===== config.mk =====
export PLATFORM = asap7
export DESIGN_NAME = operand_entry_fsm
export DESIGN_NICKNAME = d
export VERILOG_FILES = /design/src/rtl/operand_entry_fsm.sv
export SDC_FILE = /design/constraint.sdc
export NUM_CORES = 1
export LEC_CHECK = 0
export BUFFER_PORTS_ARGS = -buffer_cell BUFx4_ASAP7_75t_R
export CAP_MARGIN = 20
export CORE_AREA = 1 1 8.8 9
export CORNER = BC
export DETAILED_ROUTE_END_ITERATION = 16
export DIE_AREA = 0 0 9.8 10
export SLEW_MARGIN = 5
export SYNTH_ARGS = -nofsm -noshare
export SYNTH_HDL_FRONTEND = slang
export SYNTH_SLANG_ARGS = --single-unit

===== constraint.sdc =====
# times in ps, capacitances in fF
create_clock -name CLOCK_50 -period 230 [get_ports CLOCK_50]
set_clock_uncertainty 5 [all_clocks]
set_input_delay 46 -clock CLOCK_50 [delete_from_list [all_inputs] [get_ports CLOCK_50]]
set_output_delay 46 -clock CLOCK_50 [all_outputs]
set_load 3 [all_outputs]

===== src/rtl/operand_entry_fsm.sv =====
// operand_entry_fsm: debounced pushbutton walks switch values into a registered operand set for the adder
module operand_entry_fsm #(
  parameter int DEBOUNCE_CYCLES = 1000000,
  parameter int CNT_W = 20
) (
  input  logic       CLOCK_50,
  input  logic       RESET,
  input  logic       KEY_N,
  input  logic [4:0] SW,
  output logic [3:0] OP_A,
  output logic [3:0] OP_B,
  output logic       OP_SUB,
  output logic       OP_VALID,
  output logic [1:0] STATE_LED
);
  typedef enum logic [1:0] {
    S_LOAD_A = 2'b00,
    S_LOAD_B = 2'b01,
    S_READY  = 2'b10,
    S_BAD    = 2'b11
  } state_t;
  localparam logic [CNT_W-1:0] CNT_MAX = CNT_W'(DEBOUNCE_CYCLES - 1);
  logic             key_s1_q, key_s1_d, key_s2_q, key_s2_d;
  logic             deb_q, deb_d, press_q, press_d;
  logic [CNT_W-1:0] cnt_q, cnt_d;
  logic             differ, at_max;
  state_t           state_q, state_d;
  logic [3:0]       op_a_q, op_a_d, op_b_q, op_b_d;
  logic             op_sub_q, op_sub_d, op_valid_q, op_valid_d;
  // synchronize the raw key, debounce it, and flag only the debounced press (1->0)
  always_comb begin
    key_s1_d = KEY_N;
    key_s2_d = key_s1_q;
    differ   = key_s2_q != deb_q;
    at_max   = cnt_q == CNT_MAX;
    deb_d    = (differ && at_max) ? key_s2_q : deb_q;
    cnt_d    = (differ && !at_max) ? cnt_q + 1'b1 : '0;
    press_d  = deb_q & ~deb_d;
  end
  // load sequence: A, then B with mode, then a fresh A restarts the pair
  always_comb begin
    state_d    = state_q;
    op_a_d     = op_a_q;
    op_b_d     = op_b_q;
    op_sub_d   = op_sub_q;
    op_valid_d = op_valid_q;
    case (state_q)
      S_LOAD_A: if (press_q) begin
        op_a_d  = SW[3:0];
        state_d = S_LOAD_B;
      end
      S_LOAD_B: if (press_q) begin
        op_b_d     = SW[3:0];
        op_sub_d   = SW[4];
        op_valid_d = 1'b1;
        state_d    = S_READY;
      end
      S_READY: if (press_q) begin
        op_a_d     = SW[3:0];
        op_valid_d = 1'b0;
        state_d    = S_LOAD_B;
      end
      default: begin
        op_valid_d = 1'b0;
        state_d    = S_LOAD_A;
      end
    endcase
  end
  // every piece of state lives here; the key path resets to the released level
  always_ff @(posedge CLOCK_50 or posedge RESET) begin
    if (RESET) begin
      key_s1_q   <= 1'b1;
      key_s2_q   <= 1'b1;
      deb_q      <= 1'b1;
      cnt_q      <= '0;
      press_q    <= 1'b0;
      state_q    <= S_LOAD_A;
      op_a_q     <= '0;
      op_b_q     <= '0;
      op_sub_q   <= 1'b0;
      op_valid_q <= 1'b0;
    end else begin
      key_s1_q   <= key_s1_d;
      key_s2_q   <= key_s2_d;
      deb_q      <= deb_d;
      cnt_q      <= cnt_d;
      press_q    <= press_d;
      state_q    <= state_d;
      op_a_q     <= op_a_d;
      op_b_q     <= op_b_d;
      op_sub_q   <= op_sub_d;
      op_valid_q <= op_valid_d;
    end
  end
  assign OP_A      = op_a_q;
  assign OP_B      = op_b_q;
  assign OP_SUB    = op_sub_q;
  assign OP_VALID  = op_valid_q;
  assign STATE_LED = state_q;
endmodule


===== asap7_excerpts/config.mk =====
# From asap7/config.mk (excerpt)
# A value set with ?= is a default, which the design's own settings replace.
export DONT_USE_CELLS          = *x1p*_ASAP7* *xp*_ASAP7*
export DONT_USE_CELLS          += SDF* ICG*
export PLACE_DENSITY ?= 0.60
export MIN_ROUTING_LAYER       ?= M2
export MIN_CLK_ROUTING_LAYER   ?= M4
export MAX_ROUTING_LAYER       ?= M7

===== asap7_excerpts/tech.lef =====
# From asap7/lef/asap7_tech_1x_201209.lef (excerpt)
LAYER M2
  TYPE ROUTING ;
  DIRECTION HORIZONTAL ;
  WIDTH 0.018 ;
  PITCH 0.045 0.036 ;
END M2
LAYER M3
  TYPE ROUTING ;
  DIRECTION VERTICAL ;
  PITCH 0.036 ;
  WIDTH 0.018 ;
END M3
LAYER M4
  TYPE ROUTING ;
  DIRECTION HORIZONTAL ;
  PITCH 0.048 ;
  WIDTH 0.024 ;
END M4
LAYER M5
  TYPE ROUTING ;
  DIRECTION VERTICAL ;
  PITCH 0.048 ;
  WIDTH 0.024 ;
END M5
LAYER M6
  TYPE ROUTING ;
  DIRECTION HORIZONTAL ;
  PITCH 0.064 ;
  WIDTH 0.032 ;
END M6
LAYER M7
  TYPE ROUTING ;
  DIRECTION VERTICAL ;
  PITCH 0.064 ;
  WIDTH 0.032 ;
  TYPE ROUTING ;
  DIRECTION VERTICAL ;
END M7
# From asap7/lef/asap7sc7p5t_28_R_1x_220121a.lef (excerpt)
SITE asap7sc7p5t
  CLASS CORE ;
  SIZE 0.054 BY 0.270 ;
END asap7sc7p5t

===== asap7_excerpts/setRC.tcl =====
# From asap7/setRC.tcl (excerpt)
# Resistance in kohm and capacitance in fF, per um of wire. Final timing uses extracted values instead.
set_layer_rc -layer M2 -resistance 4.62311E-02 -capacitance 1.84542E-01
set_layer_rc -layer M3 -resistance 3.63251E-02 -capacitance 1.53955E-01
set_layer_rc -layer M4 -resistance 2.03083E-02 -capacitance 1.89434E-01
set_layer_rc -layer M5 -resistance 1.93005E-02 -capacitance 1.71593E-01
set_layer_rc -layer M6 -resistance 1.18619E-02 -capacitance 1.76146E-01
set_layer_rc -layer M7 -resistance 1.25311E-02 -capacitance 1.47030E-01
set_wire_rc -signal -resistance 3.23151E-02 -capacitance 1.73323E-01
set_wire_rc -clock -resistance 5.13971E-02 -capacitance 1.44549E-01

===== asap7_excerpts/cells.lib =====
/* Parts of the Liberty data used for synthesis and timing (excerpt, values as in the source). It
   holds, for a selection of cell families, the type with the most instances after synthesis of the
   first run. Some cells of the worst setup path after layout of the first run are included. Delay
   tables are given for some arcs of that path, cut to the rows and columns near its slews and
   loads. Where several tables fit an arc's edges, the slowest sets its delay; tables that set no
   delay on this path are left out. Units and nominal conditions, the same in each file, are given
   once. Other cells, attributes and tables are omitted. */
/* asap7/lib/NLDM/asap7sc7p5t_INVBUF_RVT_FF_nldm_220122.lib.gz */
library (asap7sc7p5t_INVBUF_RVT_FF_nldm_211120) {
  delay_model : table_lookup;
  capacitive_load_unit (1,ff);
  leakage_power_unit : "1pW";
  time_unit : "1ps";
  voltage_unit : "1V";
  nom_temperature : 0;
  nom_voltage : 0.77;
  operating_conditions (PVT_0P77V_0C) {
    process : 1;
    temperature : 0;
    voltage : 0.77;
  }
  cell (INVx1_ASAP7_75t_R) {
    area : 0.04374;
    leakage_power () {
      value : 32.6162;
    }
    pin (Y) {
      direction : output;
      function : "!A";
      max_capacitance : 46.08;
    }
    pin (A) {
      direction : input;
      capacitance : 0.683716;
      rise_capacitance : 0.683678;
      fall_capacitance : 0.683716;
    }
  }
}
/* asap7/lib/NLDM/asap7sc7p5t_OA_RVT_FF_nldm_211120.lib.gz */
library (asap7sc7p5t_OA_RVT_FF_nldm_211120) {
  lu_table_template (delay_template_7x7_x1) {
    variable_1 : input_net_transition;
    variable_2 : total_output_net_capacitance;
  }
  cell (OA211x2_ASAP7_75t_R) {
    area : 0.11664;
    pin (Y) {
      direction : output;
      function : "(A1 * B * C) + (A2 * B * C)";
      max_capacitance : 92.16;
      timing () {
        related_pin : "C";
        timing_sense : positive_unate;
        timing_type : combinational;
        when : "(A1 * A2 * B)";
        cell_fall (delay_template_7x7_x1) {
          index_1 ("20, 40, 80");
          index_2 ("1.44, 2.88");
          values ( \
            "31.9513, 34.8739", \
            "39.046, 41.9706", \
            "51.105, 54.2167" \
          );
        }
      }
    }
    pin (A1) {
      direction : input;
      capacitance : 0.541166;
      rise_capacitance : 0.536639;
      fall_capacitance : 0.541166;
    }
    pin (A2) {
      direction : input;
      capacitance : 0.570419;
      rise_capacitance : 0.570067;
      fall_capacitance : 0.570419;
    }
    pin (B) {
      direction : input;
      capacitance : 0.437017;
      rise_capacitance : 0.437017;
      fall_capacitance : 0.430291;
    }
    pin (C) {
      direction : input;
      capacitance : 0.447261;
      rise_capacitance : 0.447261;
      fall_capacitance : 0.439142;
    }
  }
  cell (OA31x2_ASAP7_75t_R) {
    area : 0.2187;
    pin (Y) {
      direction : output;
      function : "(A1 * B1) + (A2 * B1) + (A3 * B1)";
      max_capacitance : 92.16;
      timing () {
        related_pin : "A3";
        timing_sense : positive_unate;
        timing_type : combinational;
        cell_fall (delay_template_7x7_x1) {
          index_1 ("5, 10, 20");
          index_2 ("11.52, 23.04, 46.08");
          values ( \
            "30.5814, 44.2316, 71.0311", \
            "31.8443, 45.5036, 72.382", \
            "34.5097, 48.1611, 75.0073" \
          );
        }
      }
    }
    pin (A1) {
      direction : input;
      capacitance : 0.976859;
      rise_capacitance : 0.958731;
      fall_capacitance : 0.976859;
    }
    pin (A2) {
      direction : input;
      capacitance : 0.981166;
      rise_capacitance : 0.965254;
      fall_capacitance : 0.981166;
    }
    pin (A3) {
      direction : input;
      capacitance : 1.15869;
      rise_capacitance : 1.15869;
      fall_capacitance : 1.1571;
    }
    pin (B1) {
      direction : input;
      capacitance : 0.556164;
      rise_capacitance : 0.556164;
      fall_capacitance : 0.54864;
    }
  }
}
/* asap7/lib/NLDM/asap7sc7p5t_SIMPLE_RVT_FF_nldm_211120.lib.gz */
library (asap7sc7p5t_SIMPLE_RVT_FF_nldm_250407) {
  lu_table_template (delay_template_7x7) {
    variable_1 : input_net_transition;
    variable_2 : total_output_net_capacitance;
  }
  cell (NAND2x1_ASAP7_75t_R) {
    area : 0.08748;
    cell_leakage_power : 73.0228;
    leakage_power () {
      value : 73.0228;
    }
    pin (Y) {
      direction : output;
      function : "(!A) + (!B)";
      max_capacitance : 46.08;
    }
    pin (A) {
      direction : input;
      capacitance : 1.07898;
      rise_capacitance : 1.07898;
      fall_capacitance : 1.04531;
    }
    pin (B) {
      direction : input;
      capacitance : 1.08055;
      rise_capacitance : 1.07894;
      fall_capacitance : 1.08055;
    }
  }
  cell (OR3x2_ASAP7_75t_R) {
    area : 0.10206;
    pin (Y) {
      direction : output;
      function : "(A) + (B) + (C)";
      max_capacitance : 92.16;
      timing () {
        related_pin : "B";
        timing_sense : positive_unate;
        timing_type : combinational;
        cell_fall (delay_template_7x7) {
          index_1 ("10, 20, 40");
          index_2 ("1.44, 2.88, 5.76");
          values ( \
            "24.965, 27.8852, 32.607", \
            "27.2098, 30.1221, 34.8466", \
            "31.377, 34.3458, 39.1263" \
          );
        }
      }
    }
    pin (A) {
      direction : input;
      capacitance : 0.654571;
      rise_capacitance : 0.654571;
      fall_capacitance : 0.653536;
    }
    pin (B) {
      direction : input;
      capacitance : 0.613134;
      rise_capacitance : 0.601292;
      fall_capacitance : 0.613134;
    }
    pin (C) {
      direction : input;
      capacitance : 0.643408;
      rise_capacitance : 0.630368;
      fall_capacitance : 0.643408;
    }
  }
  cell (OR5x1_ASAP7_75t_R) {
    area : 0.11664;
    pin (Y) {
      direction : output;
      function : "(A) + (B) + (C) + (D) + (E)";
      max_capacitance : 46.08;
      timing () {
        related_pin : "D";
        timing_sense : positive_unate;
        timing_type : combinational;
        cell_fall (delay_template_7x7) {
          index_1 ("10, 20, 40, 80");
          index_2 ("2.88, 5.76");
          values ( \
            "40.2692, 48.7728", \
            "41.9195, 50.4247", \
            "44.7668, 53.2798", \
            "48.8743, 57.6098" \
          );
        }
      }
    }
    pin (A) {
      direction : input;
      capacitance : 0.56734;
      rise_capacitance : 0.56734;
      fall_capacitance : 0.565436;
    }
    pin (B) {
      direction : input;
      capacitance : 0.522478;
      rise_capacitance : 0.511084;
      fall_capacitance : 0.522478;
    }
    pin (C) {
      direction : input;
      capacitance : 0.520474;
      rise_capacitance : 0.508527;
      fall_capacitance : 0.520474;
    }
    pin (D) {
      direction : input;
      capacitance : 0.52088;
      rise_capacitance : 0.508005;
      fall_capacitance : 0.52088;
    }
    pin (E) {
      direction : input;
      capacitance : 0.561649;
      rise_capacitance : 0.547954;
      fall_capacitance : 0.561649;
    }
  }
}
/* asap7/lib/NLDM/asap7sc7p5t_SEQ_RVT_FF_nldm_220123.lib */
library (asap7sc7p5t_SEQ_RVT_FF_nldm_220123) {
  lu_table_template (delay_template_7x7) {
    variable_1 : input_net_transition;
    variable_2 : total_output_net_capacitance;
  }
  cell (DFFASRHQNx1_ASAP7_75t_R) {
    area : 0.37908;
    leakage_power () {
      value : 190.671;
    }
    pin (QN) {
      direction : output;
      function : "IQN";
      max_capacitance : 46.08;
      timing () {
        related_pin : "CLK";
        timing_sense : non_unate;
        timing_type : rising_edge;
        cell_fall (delay_template_7x7) {
          index_1 ("20, 40");
          index_2 ("0.72, 1.44, 2.88, 5.76");
          values ( \
            "40.8568, 44.7739, 51.0991, 60.73", \
            "45.0069, 48.9207, 55.2367, 64.8754" \
          );
        }
      }
    }
    pin (CLK) {
      direction : input;
      capacitance : 0.503152;
      rise_capacitance : 0.503152;
      fall_capacitance : 0.502958;
    }
    pin (D) {
      direction : input;
      capacitance : 0.623429;
      rise_capacitance : 0.623429;
      fall_capacitance : 0.620511;
    }
    pin (RESETN) {
      direction : input;
      capacitance : 0.802909;
      rise_capacitance : 0.802909;
      fall_capacitance : 0.800303;
    }
    pin (SETN) {
      direction : input;
      capacitance : 1.16446;
      rise_capacitance : 1.16211;
      fall_capacitance : 1.16446;
    }
    ff (IQN,IQNN) {
      clear : "!SETN";
      clocked_on : "CLK";
      next_state : "!D";
      preset : "!RESETN";
    }
  }
}

# Word-level counts from Yosys, hierarchy flattened

Cells that the tools add are included.

Flip-flop bits (word level): 36
Latch bits: 0
RAM bits: 0
Bits in read-only memories: 0
Input bits: 8
Output and inout bits: 12
Logic and storage cells: 38
Memories: 0

$add $sub $neg: 1
Multipliers: 0
Divide/modulo/power cells: 0
$lt $le $gt $ge: 0
Equality and inequality tests: 7
Shift operators: 0
Mux-type cells: 8
Bitwise logic cells: 3
Reduce and logical (&&, ||, !) cells: 9

Operator list:

| cell                                                                    | count |
|---|---|
| 20-bit by 1-bit adder with 20-bit output, second input constant         | 1 |
| 20-bit equality test, second input constant                             | 1 |
| 20-bit two-way mux                                                      | 1 |
| 2-bit AND reduction                                                     | 3 |
| 2-bit two-way mux                                                       | 2 |
| 2-bit inequality test, second input constant                            | 2 |
| 2-bit case mux with 2 select lines                                      | 1 |
| 1-bit two-way mux                                                       | 3 |
| 1-bit case mux with 3 select lines                                      | 1 |
| 3-bit AND reduction                                                     | 1 |
| 2-bit by 1-bit equality test with 1-bit output, second input constant   | 1 |
| 2-bit equality test, second input constant                              | 1 |
| 1-bit logical AND                                                       | 2 |
| 2-bit zero test                                                         | 1 |
| 2-bit by 1-bit inequality test with 1-bit output, second input constant | 1 |
| 1-bit inverter                                                          | 2 |
| 2-bit OR reduction                                                      | 1 |
| 1-bit AND                                                               | 1 |
| 1-bit zero test                                                         | 1 |
| 1-bit inequality test                                                   | 1 |

# Depth between registers and ports, before layout

Gate-level depths: netlist of the first run.

Word-level depth: 5
Mapped depth: 6
Mapped depth without buffers: 4

# Worst setup path before layout of the first run

OpenSTA, ideal clock, no wires.

Path kind: register to register
Start: reg cnt_q[0]
End: reg cnt_q[19]
Library setup time: 4.9 ps
Arrival time: 188.8 ps
Required time: 220.1 ps
Slack: 31.3 ps
Stages on the path, launching flop included: 7
Path buffers: 2
Period minus slack after synthesis: 198.7 ps
Path through: DFFASRHQNx1 > OR5x1 > BUFx6f > OR3x1 > BUFx3 > OR4x1 > AND3x2

Longest elaborated chain between the ends: 4
Elaborated cells between the ends (all ways): 5
Classes of those cells: add/sub: 1; eq/ne: 1; mux: 1; reduce/logical: 2

RTL lines:

| element                                                                          | line | RTL |
|---|---|---|
| start, declared                                                                  | 25   | `logic [CNT_W-1:0] cnt_q, cnt_d;` |
| start signal, assigned                                                           | 86   | `cnt_q <= cnt_d;` |
| branches (longest 3 deep; another with 20-bit by 1-bit adder with 20-bit output) | --   |  |
| 20-bit two-way mux (*)                                                           | 37   | `cnt_d = (differ && !at_max) ? cnt_q + 1'b1 : '0;` |
| net cnt_d[19]                                                                    | 25   |  |

Mark *: on every way through the listed nets, which the timed path passes.
A chain may end at the register's enable or synchronous reset.

# Final worst setup path of the first run

Start: reg cnt_q[3]
End: reg cnt_q[14]

Same word-level chain as after synthesis.

# Use of the excerpt's cells after synthesis of the first run

Cells by type:

| cell                          | count | area of all instances (um^2) |
|---|---|---|
| DFFASRHQNx1                   | 36    | 13.647 |
| INVx1                         | 25    | 1.094 |
| NAND2x1                       | 13    | 1.137 |
| OA211x2                       | 4     | 0.467 |
| OR5x1                         | 4     | 0.467 |
| OA31x2                        | 1     | 0.219 |
| OR3x2                         | 1     | 0.102 |
| types not in the excerpt (19) | 85    | 9.025 |
| total                         | 169   | 26.157 |

# Slew, load and delay along the final worst setup path of the first run

Extracted parasitics: loads include the wires, and delays are computed at the effective capacitance, not at the whole load.

Path kind: register to register
Clock arrival at the launching flip-flop: 37.5 ps

Arc by arc:

| cell        | timing arc | edges        | wire delay to the input (ps) | input slew (ps) | fanout | load capacitance (fF) | arc delay (ps) | arrival at the output (ps) |
|---|---|---|---|---|---|---|---|---|
| DFFASRHQNx1 | CLK -> QN  | rise -> fall | 0.0                          | 23.6            | 3      | 2.39                  | 49.6           | 87.1 |
| OR5x1       | D -> Y     | fall -> fall | 0.1                          | 24.7            | 7      | 5.33                  | 49.5           | 136.7 |
| OR3x2       | B -> Y     | fall -> fall | 0.6                          | 36.2            | 3      | 3.39                  | 34.3           | 171.5 |
| OA31x2      | A3 -> Y    | fall -> fall | 0.2                          | 16.4            | 19     | 13.98                 | 35.3           | 207.1 |
| OA211x2     | C -> Y     | fall -> fall | 2.6                          | 43.2            | 1      | 0.69                  | 38.5           | 248.1 |

Arrival time: 248.1 ps
Required time: 259.6 ps
Slack: 11.5 ps

==> qor.csv, run 1 <==
metric,value,unit
synth_area,26.2,sq um
m4RoutedLength,22,microns
synthAdderAreaFrac,0,%
critPathRequiredTime,260,ps
inserted_diodes,0,
clock_tree_from_tritoncts,done,
cts_made_buffers,5,
r2r_setup_slack,11,ps
core-area,60.5,sq um
clkTransAtPathRegs,24,ps
starting_density,43.3,%
synth_area_per_cell,0.155,sq um
cts_htree_levels,2,
place_inst,280,
timing.critical_path.from_type,flip-flop,
crit_fanout,19,
postSynthCellCount,169,
fill_cells,313,
dieWidth,9.80,microns
cp_endpoint_kind,flip-flop,
worstRegToRegCells,4,
p_per_area,9630,nW/um^2
synth_comb_area_leader,simple AND/OR/NAND/NOR gates,
placement_rows,29,
final_util,52.9,%
post-dp-hpwl,303,microns
crit_path_dat,248,ps
timing_worst_slew_pin_value,112,ps
leakagePower,14.7,nW
initial_detailed_routing_violation_count,41,
unrepaired_setup_endpoints_after_global_routing,no,
timing.final.max_slew_violations,0,
ys_seq_area_share,52.2,%
synth-xor-area-share,3.07,%
globalRouteOverflowTotal,0,
final.min_clock_period,219,ps
final_min_period_over_clock_period,95.0,%
worst_skew_pair.late_latency,38,ps
drt-wirelength-per-cell,1.44,microns
post_route_cells_drive_above_1_share,30.0,%
grt.total_usage,5.58,%
final_cell_count_no_fill,288,
layout.cells.most_common_list,"DFFASRHQNx1_ASAP7_75t_R (36), TIEHIx1_ASAP7_75t_R (36), INVx1_ASAP7_75t_R (25)",
drt_drc_violations_left,0,
maxClockFrequency,4580,MHz
crit_path_end,cnt_q[14],
min_delay_path_depth,1,
design.final.nets,237,
worst_slew_margin_rel,65.1,%
start_point_of_the_worst_min_delay_path,KEY_N,
detail-route-antenna-nets,0,
m2Wirelength,171,microns
wl,416,microns
floorplan.io_pins,20,
power.ir.vdd_worst,2.42,mV
routed-via-count,1648,
post_cts_resize_count,0,
cts-root-to-sink-buffers,2,
regToRegEndpoint,cnt_q[14],
ys_warn_count,1,
root_buffer,BUFx2_ASAP7_75t_R,
first_global_vias,1581,
place_congestion,0.523,
overall_die_height,10,microns
hold_path.class,input pin to flip-flop,
grt_first_pass_wirelength,707,microns
holdBufCountCts,0,
setup_violations,0,
areaGrowthSynthToFinish,22.3,%
drt_pre_antenna_iters,4,
status,finished clean,
synth_simple_gate_area_share,22.6,%
detail_route.vias_per_cell,5.72,
cap_violations,0,
cts.sink_count,36,
timing.rr.start,cnt_q[3],
yosys.cell_types.count,26,
crit_type,flip-flop to flip-flop,
ys_ff_latch,36,
fp.dieArea,98.0,sq um
routed-wl-m3,213,microns
io_buffers,19,
cp-startpoint,cnt_q[3],
postCtsSetupRepairBufs,0,
grt_max_degree,21,
fin_tns_setup,0,ps
hold_viol,0,
synth_compound_area_share,15.0,%
## power by group
part / switching (mW) / total (mW) / leakage, nW / internal, mW
combinational: 0.0164 / 0.0269 / 10.5 / 0.0106
clock: 0.0791 / 0.146 / 0.538 / 0.0665
sequential: 0.00136 / 0.136 / 3.64 / 0.134
## metrics by stage
step / worst slack [ps] / hold WS [ps] / total power [mW] / instance area (sq um)
final: 11.5 / 4.98 / 0.308 / 32.0
after global routing: 5.13 / 1.79 / 0.319 / 32.0
after CTS: 12.0 / 3.60 / 0.311 / 32.0
after detailed placement: 15.9 / 26.3 / 0.167 / 31.2
after global placement: 18.9 / 26.7 / 0.167 / 31.2
after floorplan: 31.3 / 25.8 / 0.158 / 27.7
## state kept, by name (all words and copies together) (netlist names)
| signal | flops |
|---|---|
| OP_A | 4 |
| OP_B | 4 |
| OP_SUB | 1 |
| OP_VALID | 1 |
| STATE_LED | 2 |
| cnt_q | 20 |
| deb_q | 1 |
| key_s1_q | 1 |
| key_s2_q | 1 |
| press_q | 1 |
## synth_stat cells, drive strengths merged
| master | number | area [sq um] |
|---|---|---|
| XNOR2 | 1 | 0.160 |
| NAND3 | 1 | 0.160 |
| OR2 | 3 | 0.262 |
| TIEHI | 1 | 0.0437 |
| OA21 | 10 | 1.02 |
| AND3 | 12 | 1.06 |
| INV | 25 | 1.09 |
| NAND2 | 13 | 1.14 |
| OA31 | 1 | 0.219 |
| NOR2 | 1 | 0.0875 |
| AND2 | 7 | 0.612 |
| XOR2 | 4 | 0.642 |
| DFFASRHQN | 36 | 13.6 |
| AO31 | 3 | 0.700 |
| OR3 | 11 | 0.977 |
| NOR3 | 2 | 0.321 |
| OR5 | 4 | 0.467 |
| OR4 | 8 | 0.816 |
| OAI21 | 10 | 1.17 |
| AO21 | 4 | 0.350 |
| OA211 | 4 | 0.467 |
| BUF | 8 | 0.744 |
## area by class of cell
type                            instances  area (sq um)  area share (%)
Sequential cell                        36          13.6            42.7
Tap cell                               58          1.69            5.29
Timing Repair Buffer                   26          2.61            8.16
Inverter                               25          1.09            3.42
Tie cell                               36          1.57            4.92
Multi-Input combinational cell         99          10.6            33.2
Clock buffer                            7         0.671            2.10
Clock inverter                          1        0.0729           0.228
## logic make-up after synthesis
family | after synthesis
AND/OR/NAND/NOR | 62
flip-flops | 36
buffers and inverters | 33
AO/OA/AOI/OAI | 32
XOR/XNOR | 5
other | 1
## per-layer routing
layer | global-route usage (%) | up-vias | share of wire [%]
M7 | 0 | - | 0
M6 | 0 | 0 | 0
M5 | 1.97 | 0 | 2.4
M4 | 2.01 | 11 | 5.3
M3 | 11.2 | 41 | 51
M2 | 12.1 | 946 | 41
M1 | - | 650 | -
## how the worst min path moves through the flow
| stage | endpoint | slack, ps |
|---|---|---|
| 5_1_grt | key_s1_q | 2 |
| 4_1_cts | key_s1_q | 4 |
| 3_3_place_gp | key_s2_q | 27 |
| 2_1_floorplan | key_s2_q | 26 |
| 3_5_place_dp | key_s2_q | 26 |
| 6_report | key_s1_q | 5 |
## critical path, stage by stage (launching register included)
cell and delay (ps):
DFFASRHQNx1_ASAP7_75t_R 50, OR5x1_ASAP7_75t_R 50, OR3x2_ASAP7_75t_R 34, OA31x2_ASAP7_75t_R 35
OA211x2_ASAP7_75t_R 38
Power figures use the tool's default switching activity.
==> run 2, diff against run 1 <==
Settings changed: PLACE_DENSITY set to 0.66.
Clock period 230 ps to 180 ps, I/O delays scaled along.
==> qor.csv, run 2 (synthesized netlist as in run 1, its figures left out) <==
metric,value,unit,change
timing.rr.start,cnt_q[2],,
cap_violations,0,,unchanged
final_util,58.4,%,+5.5 points
detail-route-antenna-nets,0,,unchanged
r2r_setup_slack,-19,ps,-30 ps
cp-startpoint,cnt_q[2],,
first_global_vias,1686,,+6.6%
regToRegEndpoint,cnt_q[12],,
maxClockFrequency,5040,MHz,+10%
multiInputGateArea,11.0,sq um,+3.7%
clock_tree_from_tritoncts,done,,
overall_die_height,10,microns,unchanged
timing_worst_slew_pin_value,73.8,ps,-38.0 ps
final.min_clock_period,199,ps,-20.0 ps
setup_ws,-18.5,ps,-30.0 ps
p_per_area,12500,nW/um^2,+29%
grt.total_usage,5.95,%,+0.37 points
final_cell_count_no_fill,319,,+11%
initial_detailed_routing_violation_count,15,,-63%
fill_cells,349,,+12%
power.ir.vdd_worst,3.74,mV,+55%
drt_drc_violations_left,0,,unchanged
layout.cells.most_common_list,"DFFASRHQNx1_ASAP7_75t_R (36), TIEHIx1_ASAP7_75t_R (36), BUFx3_ASAP7_75t_R (33)",,
areaGrowthSynthToFinish,34.9,%,
crit_fanout,5,,-14
inserted_diodes,0,,unchanged
clockPowerShare,51.2,%,+4.0 points
drt-wirelength-per-cell,1.39,microns,-3.9%
status,"complete, but fails checks",,
crit_path_cell_trace,"OR5x1, BUFx3, OR4x1, XOR2x2, AND2x4",,
cp_endpoint_kind,flip-flop,,
unrepaired_setup_endpoints_after_global_routing,yes,,
cts.sink_count,36,,unchanged
place_inst,305,,+8.9%
power_switching_share,30.2,%,-1.2 points
critPathRequiredTime,203,ps,-57 ps
drt_pre_antenna_iters,2,,-2
leakagePower,19.6,nW,+34%
crit_cells,5,,+1
cts_made_buffers,5,,unchanged
hold_viol,0,,unchanged
setup_violations,21,,+21
critPathBufInv,1,,+1
final_min_period_over_clock_period,110,%,+15 points
globalRouteOverflowTotal,0,,unchanged
cts-root-to-sink-buffers,2,,unchanged
clkTransAtPathRegs,28,ps,+4 ps
total_switching_power,0.133,mW,+37%
worstRegToRegCells,5,,+1
pwr-share-seq,39.4,%,-4.6 points
root_buffer,BUFx2_ASAP7_75t_R,,
final-seq-area,13.6,sq um,unchanged
floorplan.io_pins,20,,unchanged
starting_density,43.3,%,unchanged
grt_first_pass_wirelength,752,microns,+6.4%
crit_type,flip-flop to flip-flop,,
detail_route.vias_per_cell,5.87,,+2.6%
timing.final.max_slew_violations,0,,unchanged
largest_reg_flops,20,,unchanged
fp.dieArea,98.0,sq um,unchanged
worst_skew_pair.late_latency,40,ps,+2 ps
p_comb_share,9.3,%,+0.6 points
wl,443,microns,+6.5%
cts_htree_levels,2,,unchanged
io_buffers,19,,unchanged
grt_max_degree,21,,unchanged
worst_slew_margin_rel,76.9,%,+12 points
crit_path_max_incr_delay,50,ps,about the same
post-dp-hpwl,323,microns,+6.5%
routed-via-count,1873,,+14%
failed_checks,negative setup slack,,
dieWidth,9.80,microns,unchanged
largest-register,cnt_q,,
core-area,60.5,sq um,unchanged
crit_path_end,cnt_q[12],,
post_route_cells_drive_above_1_share,38.3,%,+8.3 points
hold_path.class,input pin to flip-flop,,
crit_path_dat,222,ps,-27 ps
power.total,0.440,mW,+43%
power_report.internal_total,0.307,mW,+45%
placement_rows,29,,unchanged
critical-path-slowest-cell,DFFASRHQNx1_ASAP7_75t_R,,
design.final.nets,268,,+13%
path_delay_family,simple AND/OR/NAND/NOR gates,,
place_congestion,0.512,,-2.0%
timing.critical_path.from_type,flip-flop,,
-- run 2: cell count changes in the layout (fill, tap and decap cells not counted) --
cell                previous run  this run
AND2x2_ASAP7_75t_R             7         4
BUFx3_ASAP7_75t_R              6        33
BUFx12_ASAP7_75t_R             1         2
BUFx6f_ASAP7_75t_R             1         3
INVx3_ASAP7_75t_R              1         0
AND2x4_ASAP7_75t_R             0         3
OA31x2_ASAP7_75t_R             1         2
INVx5_ASAP7_75t_R              0         1
-- run 2: power groups by stage --
stage          clock network (mW)  registers, mW  logic, mW
2_1_floorplan                   0          0.180     0.0216
3_3_place_gp                    0          0.179     0.0355
3_5_place_dp                    0          0.179     0.0358
4_1_cts                     0.226          0.173     0.0391
5_1_grt                     0.235          0.174     0.0433
6_report                    0.225          0.173     0.0411
-- run 2: routing by layer --
metal	track usage (%)	wire length (microns)	share of wire, %
M7	0	0	0
M6	0	0	0
M5	2.23	14	3.2
M4	2.18	33	7.4
M3	11.8	223	50
M2	12.8	171	39
-- run 2: worst min path at each step --
stage               startpoint  endpoint  slack, ps  cells after the start
floorplan                KEY_N  key_s1_q         21                      0
finish                   KEY_N  key_s1_q          4                      2
global route             KEY_N  key_s1_q          1                      2
detailed placement    key_s1_q  key_s2_q         27                      1
global placement      key_s1_q  key_s2_q         27                      1
CTS                      KEY_N  key_s1_q          3                      2
-- run 2: layout make-up --
type | instances | area share [%]
Clock buffer | 7 | 2.35
Multi-Input combinational cell | 100 | 31.2
Timing Repair Buffer | 56 | 15.1
Sequential cell | 36 | 38.7
Clock inverter | 1 | 0.289
Inverter | 25 | 3.10
Tap cell | 58 | 4.79
Tie cell | 36 | 4.46
-- run 2: per-stage QoR --
stage	instance area (sq um)	setup slack [ps]	setup TNS, ps	hold WS, ps
after floorplan	27.8	-18.5	-239	21.0
after global placement	33.5	-23.4	-280	26.7
after detailed placement	33.5	-23.4	-292	27.4
after CTS	35.0	-20.7	-210	3.40
after global routing	35.3	-23.1	-278	1.11
final	35.3	-18.5	-179	3.55
-- run 2: timing repair --
action | 4_1_cts | 5_1_grt
setup buffers | 1 | 3
pin swaps | 8 | 1
endpoints found under the hold margin | 1 | 0
cloned | 1 | 0
endpoints found under the setup margin | 21 | 22
gates resized for setup | 3 | 1
hold buffers | 1 | 0
